[src/rtl/seven_segment_mux_ctrl.sv]
// Purpose : picks one of NUM_SRC hex words (manual or timed rotation) and drives NUM_DIGITS active-low 7-seg+dp fields.
// Latency : src_data -> HEX 2 cycles (held reg, HEX reg); a source switch adds 1 cycle for cur_src.
// Backpressure: none; every input is sampled each clock. Optional SEG_LZ_BLANK_EN adds leading-zero blanking.
module seven_segment_mux_ctrl #(
    parameter int NUM_DIGITS   = 6,
    parameter int NUM_SRC      = 2,
    parameter int DWELL_CYCLES = 50000000,
    parameter int BLINK_CYCLES = 25000000
) (
    input  logic                                              clk,
    input  logic                                              rst_n,
    input  logic [NUM_SRC*4*NUM_DIGITS-1:0]                   src_data,
    input  logic [((NUM_SRC > 1) ? $clog2(NUM_SRC) : 1)-1:0]  sel,
    input  logic                                              auto_en,
    input  logic                                              freeze,
    input  logic [NUM_DIGITS-1:0]                             blink_mask,
    input  logic [NUM_DIGITS-1:0]                             dp_mask,
    output logic [((NUM_SRC > 1) ? $clog2(NUM_SRC) : 1)-1:0]  cur_src,
    output logic [8*NUM_DIGITS-1:0]                           HEX
);

    localparam int W     = 4 * NUM_DIGITS;
    localparam int SEL_W = (NUM_SRC > 1) ? $clog2(NUM_SRC) : 1;
    localparam int DW_W  = (DWELL_CYCLES > 1) ? $clog2(DWELL_CYCLES) : 1;
    localparam int BL_W  = (BLINK_CYCLES > 1) ? $clog2(BLINK_CYCLES) : 1;

    logic [SEL_W-1:0]        r_cur_src;
    logic [DW_W-1:0]         r_dwell;
    logic [BL_W-1:0]         r_blink_cnt;
    logic                    r_blink_phase;
    logic [W-1:0]            r_held;
    logic [8*NUM_DIGITS-1:0] r_hex;

    logic [SEL_W-1:0]        w_sel_idx;
    logic [SEL_W-1:0]        w_next_src;
    logic [W-1:0]            w_src_sel;
    logic [NUM_DIGITS-1:0]   w_lz_blank;
    logic [8*NUM_DIGITS-1:0] w_hex_next;

    // Active-low glyphs, bit order g..a; dp is handled separately.
    function automatic logic [6:0] f_glyph(input logic [3:0] nib);
        logic [6:0] g;
        case (nib)
            4'h0: g = 7'h40;
            4'h1: g = 7'h79;
            4'h2: g = 7'h24;
            4'h3: g = 7'h30;
            4'h4: g = 7'h19;
            4'h5: g = 7'h12;
            4'h6: g = 7'h02;
            4'h7: g = 7'h78;
            4'h8: g = 7'h00;
            4'h9: g = 7'h10;
            4'hA: g = 7'h08;
            4'hB: g = 7'h03;
            4'hC: g = 7'h46;
            4'hD: g = 7'h21;
            4'hE: g = 7'h06;
            default: g = 7'h0E;
        endcase
        return g;
    endfunction

    // Out-of-range manual selection falls back to source 0.
    always_comb begin
        w_sel_idx = sel;
        if (32'(sel) >= $unsigned(NUM_SRC)) begin
            w_sel_idx = '0;
        end
    end

    // Rotation successor with wrap at the last source.
    always_comb begin
        w_next_src = r_cur_src + SEL_W'(1);
        if (r_cur_src == SEL_W'(NUM_SRC - 1)) begin
            w_next_src = '0;
        end
    end

    // Source selection: manual tracks sel; auto advances on each dwell terminal count.
    // The dwell counter sits at 0 while auto is off, so a rising edge of auto_en starts a full dwell.
    always_ff @(posedge clk or negedge rst_n) begin
        if (!rst_n) begin
            r_cur_src <= '0;
            r_dwell   <= '0;
        end else if (!auto_en) begin
            r_cur_src <= w_sel_idx;
            r_dwell   <= '0;
        end else if (r_dwell == DW_W'(DWELL_CYCLES - 1)) begin
            r_cur_src <= w_next_src;
            r_dwell   <= '0;
        end else begin
            r_dwell   <= r_dwell + DW_W'(1);
        end
    end

    // Data mux from the flattened source bus.
    always_comb begin
        w_src_sel = '0;
        for (int i = 0; i < NUM_SRC; i++) begin
            if (r_cur_src == SEL_W'(i)) begin
                w_src_sel = src_data[i*W +: W];
            end
        end
    end

    // Held value follows the selected source unless frozen.
    always_ff @(posedge clk or negedge rst_n) begin
        if (!rst_n) begin
            r_held <= '0;
        end else if (!freeze) begin
            r_held <= w_src_sel;
        end
    end

    // Free-running blink timebase; phase flips every BLINK_CYCLES clocks.
    always_ff @(posedge clk or negedge rst_n) begin
        if (!rst_n) begin
            r_blink_cnt   <= '0;
            r_blink_phase <= 1'b0;
        end else if (r_blink_cnt == BL_W'(BLINK_CYCLES - 1)) begin
            r_blink_cnt   <= '0;
            r_blink_phase <= ~r_blink_phase;
        end else begin
            r_blink_cnt   <= r_blink_cnt + BL_W'(1);
        end
    end

`ifdef SEG_LZ_BLANK_EN
    logic w_lz_seen;

    // Scan from the top digit down; blank until the first non-zero nibble. Digit 0 is never blanked.
    always_comb begin
        w_lz_blank = '0;
        w_lz_seen  = 1'b0;
        for (int d = NUM_DIGITS - 1; d > 0; d--) begin
            if (r_held[4*d +: 4] != 4'h0) begin
                w_lz_seen = 1'b1;
            end
            w_lz_blank[d] = ~w_lz_seen;
        end
    end
`else
    assign w_lz_blank = '0;
`endif

    // Per-digit field: glyph (or blanked segments) plus dp; blink overrides the whole byte.
    always_comb begin
        w_hex_next = '1;
        for (int d = 0; d < NUM_DIGITS; d++) begin
            w_hex_next[8*d +: 8] = {~dp_mask[d],
                                    w_lz_blank[d] ? 7'h7F : f_glyph(r_held[4*d +: 4])};
            if (r_blink_phase && blink_mask[d]) begin
                w_hex_next[8*d +: 8] = 8'hFF;
            end
        end
    end

    // Output register; reset blanks the display immediately.
    always_ff @(posedge clk or negedge rst_n) begin
        if (!rst_n) begin
            r_hex <= '1;
        end else begin
            r_hex <= w_hex_next;
        end
    end

    assign cur_src = r_cur_src;
    assign HEX     = r_hex;

endmodule

[config.mk]
export PLATFORM = asap7
export DESIGN_NAME = seven_segment_mux_ctrl
export DESIGN_NICKNAME = d
export VERILOG_FILES = /design/src/rtl/seven_segment_mux_ctrl.sv
export SDC_FILE = /design/constraint.sdc
export NUM_CORES = 1
export LEC_CHECK = 0
export BUFFER_PORTS_ARGS = -buffer_cell BUFx3_ASAP7_75t_R
export CAP_MARGIN = 15
export CORE_UTILIZATION = 64
export CORNER = TC
export CTS_BUF_LIST = BUFx4_ASAP7_75t_R BUFx8_ASAP7_75t_R
export CTS_CLUSTER_DIAMETER = 50
export DETAILED_ROUTE_END_ITERATION = 7
export GPL_TIMING_DRIVEN = 0
export HOLD_SLACK_MARGIN = 5.0
export MAX_ROUTING_LAYER = M5
export PLACE_DENSITY = 0.89
export SLEW_MARGIN = 5
export SYNTH_ARGS = -nofsm -noshare
export SYNTH_HDL_FRONTEND = slang
export SYNTH_SLANG_ARGS = --single-unit
[constraint.sdc]
# times in ps, capacitances in fF
create_clock -name clk -period 551 [get_ports clk]
set_input_delay 110.2 -clock clk [delete_from_list [all_inputs] [get_ports clk]]
set_output_delay 110.2 -clock clk [all_outputs]
set_load 0.5 [all_outputs]
==> metrics.md <==
| Metric | Value |
|---|---|
| Max-slew violations | 0 |
| Fraction of registers with async set/reset | 100% |
| Status | complete, no violations |
| N_diodes | 0 |
| Nets | 1013 |
| Drt drc | 0 |
| CP max stage delay | 85 ps |
| Cell taking the most area after synthesis | DFFASRHQNx1 |
| Fin crit period | 390 ps |
| I/O Buffers | 112 |
| Post-CTS Repair Setup Buffers | 0 |
| Fin area | 121 um2 |
| Startpoint types | flip-flop |
| Global-route usage over all layers | 14.6% |
| Ys Warns | 1 |
| Post-synthesis compound-gate area fraction | 17.7% |
| Area Overhead vs Synth | 23.2% |
| Mapped Avg Cell Area | 0.142 um2 |
| Max Freq | 2560 MHz |
| Placeable Area | 150 um2 |
| # resized after CTS | 0 |
| Overall power | 0.638 mW |
| Routability congestion estimate | 0.646 |
| Crit share post-route | 70.8% |
| Clock latency on the worst-skew pair | 78 ps |
| Netlist cell types | 29 |
| Maximum clock insertion buffer count | 2 |
| Final hold vios | 0 |
| CP top delay family | buffers and inverters |
| M3 WL | 968 um |
| WP buf/inv | 3 |
| Register area share after synthesis | 48.2% |
| Chip Width | 14.4 um |
| Hold_buf cts | 0 |
| Share of post-route cells with drive strength above 1 | 34.3% |
| Largest family of logic cells by synthesized area | simple AND/OR/NAND/NOR gates |
| Wire length on M2 | 586 um |
| Crit. End Element | output port |
| Core Rows | 45 |
| Antenna Violating Nets Remaining | 0 |
| Post-Layout Cell Count | 1051 |
| Routed WL | 1830 um |
| Mapped Cells | 691 |
| DR WL M4 | 185 um |
| Cell Area, Synth | 98.3 um2 |
| Placed inst area | 117 um2 |
| CTS H-tree lvls | 4 |
| CTS Buf Count | 17 |
| Dpl cells | 1019 |
| Worst slew pin tran | 128 ps |
| Leak Pwr | 85.8 nW |
| Hold Crit Class | input pin to flip-flop |
| Post-layout util | 80.9% |
| TritonRoute pass-1 iters | 4 |
| Most common cell in the netlist | DFFASRHQNx1 |
| PwrDens | 5270 nW/um2 |
| Total congestion overflow | 0 |
| Post-place setup slack | 194 ps |
| Share of the synthesized area in the top cell type | 48.2% |
| WL/cell | 1.75 um |
| Initial drt markers | 197 |
| HPWL Detailed | 1430 um |
| Setup violations, final | 0 |
| Adder-Cell Fraction of Synth Area | 0.801% |
| WS Path Type | flip-flop to output port |
| First-pass GRT wire length | 3050 um |
| CP max stage cell | DFFASRHQNx1 |
| Largest net degree at the start of global routing | 53 |
| CTS tree | built |
| Vias | 6989 |
| Total Die Area | 207 um2 |
| Clk root buf | BUFx4 |
| CP Data Required Time | 441 ps |
| Crit-path max FO | 10 |
| Critical path arrival | 280 ps |
| Final worst slack | 161 ps |
| MaxCap Viol Count | 0 |
| Critical-path cell list | INVx1 > BUFx2 > BUFx3 |
| Rel. slew slack | 59.9% |
| Die H | 14.4 um |
| Final hold slack | 38.8 ps |
| RSZ-0062 raised after global routing | no |
| Max Clock Skew | 4.65 ps |
| VDD IR max | 0.00188 V |
| Number of global-route vias before repair | 6577 |
| Simple-Gate Fraction of Synth Area | 21.8% |
| Dominant cells by area after synthesis | DFFASRHQNx1 48%, AO21x1 6.0%, NAND2x1 5.4% |
| Post-synthesis xor/xnor area fraction | 4.26% |
| Clock slew at reported path FFs | 15 ps |
| Yosys reg bits | 125 |
| Top post-synthesis cells by count | 125 x DFFASRHQNx1, 89 x INVx1, 67 x AO21x1 |
| Top_reg_cell synth | DFFASRHQNx1 |
| # IOs | 114 |
| Clock sinks | 125 |
| Initial Utilization | 65.7% |
| Setup tns final | 0 ps |
| Vias/cell | 6.65 |
-- power breakdown --
| group | switching [mW] | internal (mW) |
|---|---|---|
| registers | 0.00870 | 0.226 |
| clock network | 0.102 | 0.117 |
| logic | 0.0861 | 0.0975 |
-- kinds of logic (layout without fill, tap and decap cells) --
group / after synthesis / in the layout
fa+ha+maj: 6 / 6
xor+xnor: 26 / 26
compound gates: 165 / 165
buf+inv: 133 / 279
other cells: 1 / 125
flops: 125 / 125
simple gates: 235 / 235
-- cell usage in the layout (no fill, tap or decap) --
| master | synthesis | routed |
|---|---|---|
| DFFASRHQNx1 | 125 | 125 |
| TIEHIx1 | 1 | 125 |
| BUFx3 | 2 | 113 |
| INVx1 | 89 | 89 |
| AO21x1 | 67 | 67 |
| NAND2x1 | 61 | 61 |
| AND2x2 | 53 | 53 |
| BUFx2 | 42 | 42 |
| OA21x2 | 36 | 36 |
| AND3x1 | 31 | 31 |
| OR3x1 | 29 | 29 |
| NOR2x1 | 22 | 22 |
| AO221x1 | 20 | 20 |
| OAI21x1 | 20 | 20 |
| BUFx8 | 0 | 17 |
| OR4x1 | 15 | 15 |
| XOR2x2 | 15 | 15 |
| AO32x1 | 11 | 11 |
| XNOR2x2 | 10 | 10 |
| OA211x2 | 10 | 10 |
| OR2x2 | 9 | 9 |
| INVx2 | 0 | 8 |
| MAJx2 | 6 | 6 |
| OR5x1 | 5 | 5 |
| NOR3x1 | 3 | 3 |
| AND4x1 | 3 | 3 |
| BUFx4 | 0 | 3 |
| AND5x1 | 2 | 2 |
| INVx3 | 0 | 2 |
| INVx4 | 0 | 2 |
| BUFx24 | 0 | 2 |
| AND2x4 | 1 | 1 |
| NAND3x1 | 1 | 1 |
| AOI21x1 | 1 | 1 |
| XNOR2x1 | 1 | 1 |
| INVx5 | 0 | 1 |
-- layout make-up --
class,instances,area (um2)
Timing Repair Buffer,114,10.7
Tie cell,125,5.47
Inverter,89,3.89
Fill cell,670,28.5
Multi-Input combinational cell,432,43.7
Tap cell,90,2.62
Clock buffer,19,3.18
Clock inverter,13,0.889
Sequential cell,125,47.4
Buffer,44,3.24
-- worst reg2reg max path, delay by kind of cell (launching register included) --
family | cells | stage delay (ps)
xor gates and xnor gates | 1 | 40
DFF | 1 | 77
buffers and inverters | 2 | 59
and+or+nand+nor | 4 | 173
-- per-layer routing --
| metal | up-vias | GRT usage [%] | share of wire, % |
|---|---|---|---|
| M7 | - | - | 0 |
| M6 | 0 | - | 0 |
| M5 | 0 | 4.74 | 5.1 |
| M4 | 85 | 3.03 | 10 |
| M3 | 512 | 23.3 | 53 |
| M2 | 3690 | 23.8 | 32 |
| M1 | 2702 | - | - |
-- sequential cells by signal, summed over array words and instances, names as in the netlist --
signal	cells
cur_src	1
r_blink_phase	1
r_blink_cnt	25
r_dwell	26
r_held	24
HEX	48
-- path summary, 6_finish.rpt --
| check | from | end | slack, ps | cells past startpoint |
|---|---|---|---|---|
| setup / recovery | cur_src | cur_src | 161 | 3 |
| hold / removal | dp_mask[4] | HEX[39] | 39 | 2 |
| setup reg to reg | r_dwell[0] | r_dwell[21] | 185 | 7 |
| hold reg to reg | r_blink_cnt[0] | r_blink_cnt[0] | 64 | 0 |
| max in group asynchronous | rst_n | HEX[15] | 385 | 2 |
| min in group asynchronous | rst_n | r_held[16] | 52 | 1 |
(Power assumes the default switching activity.)
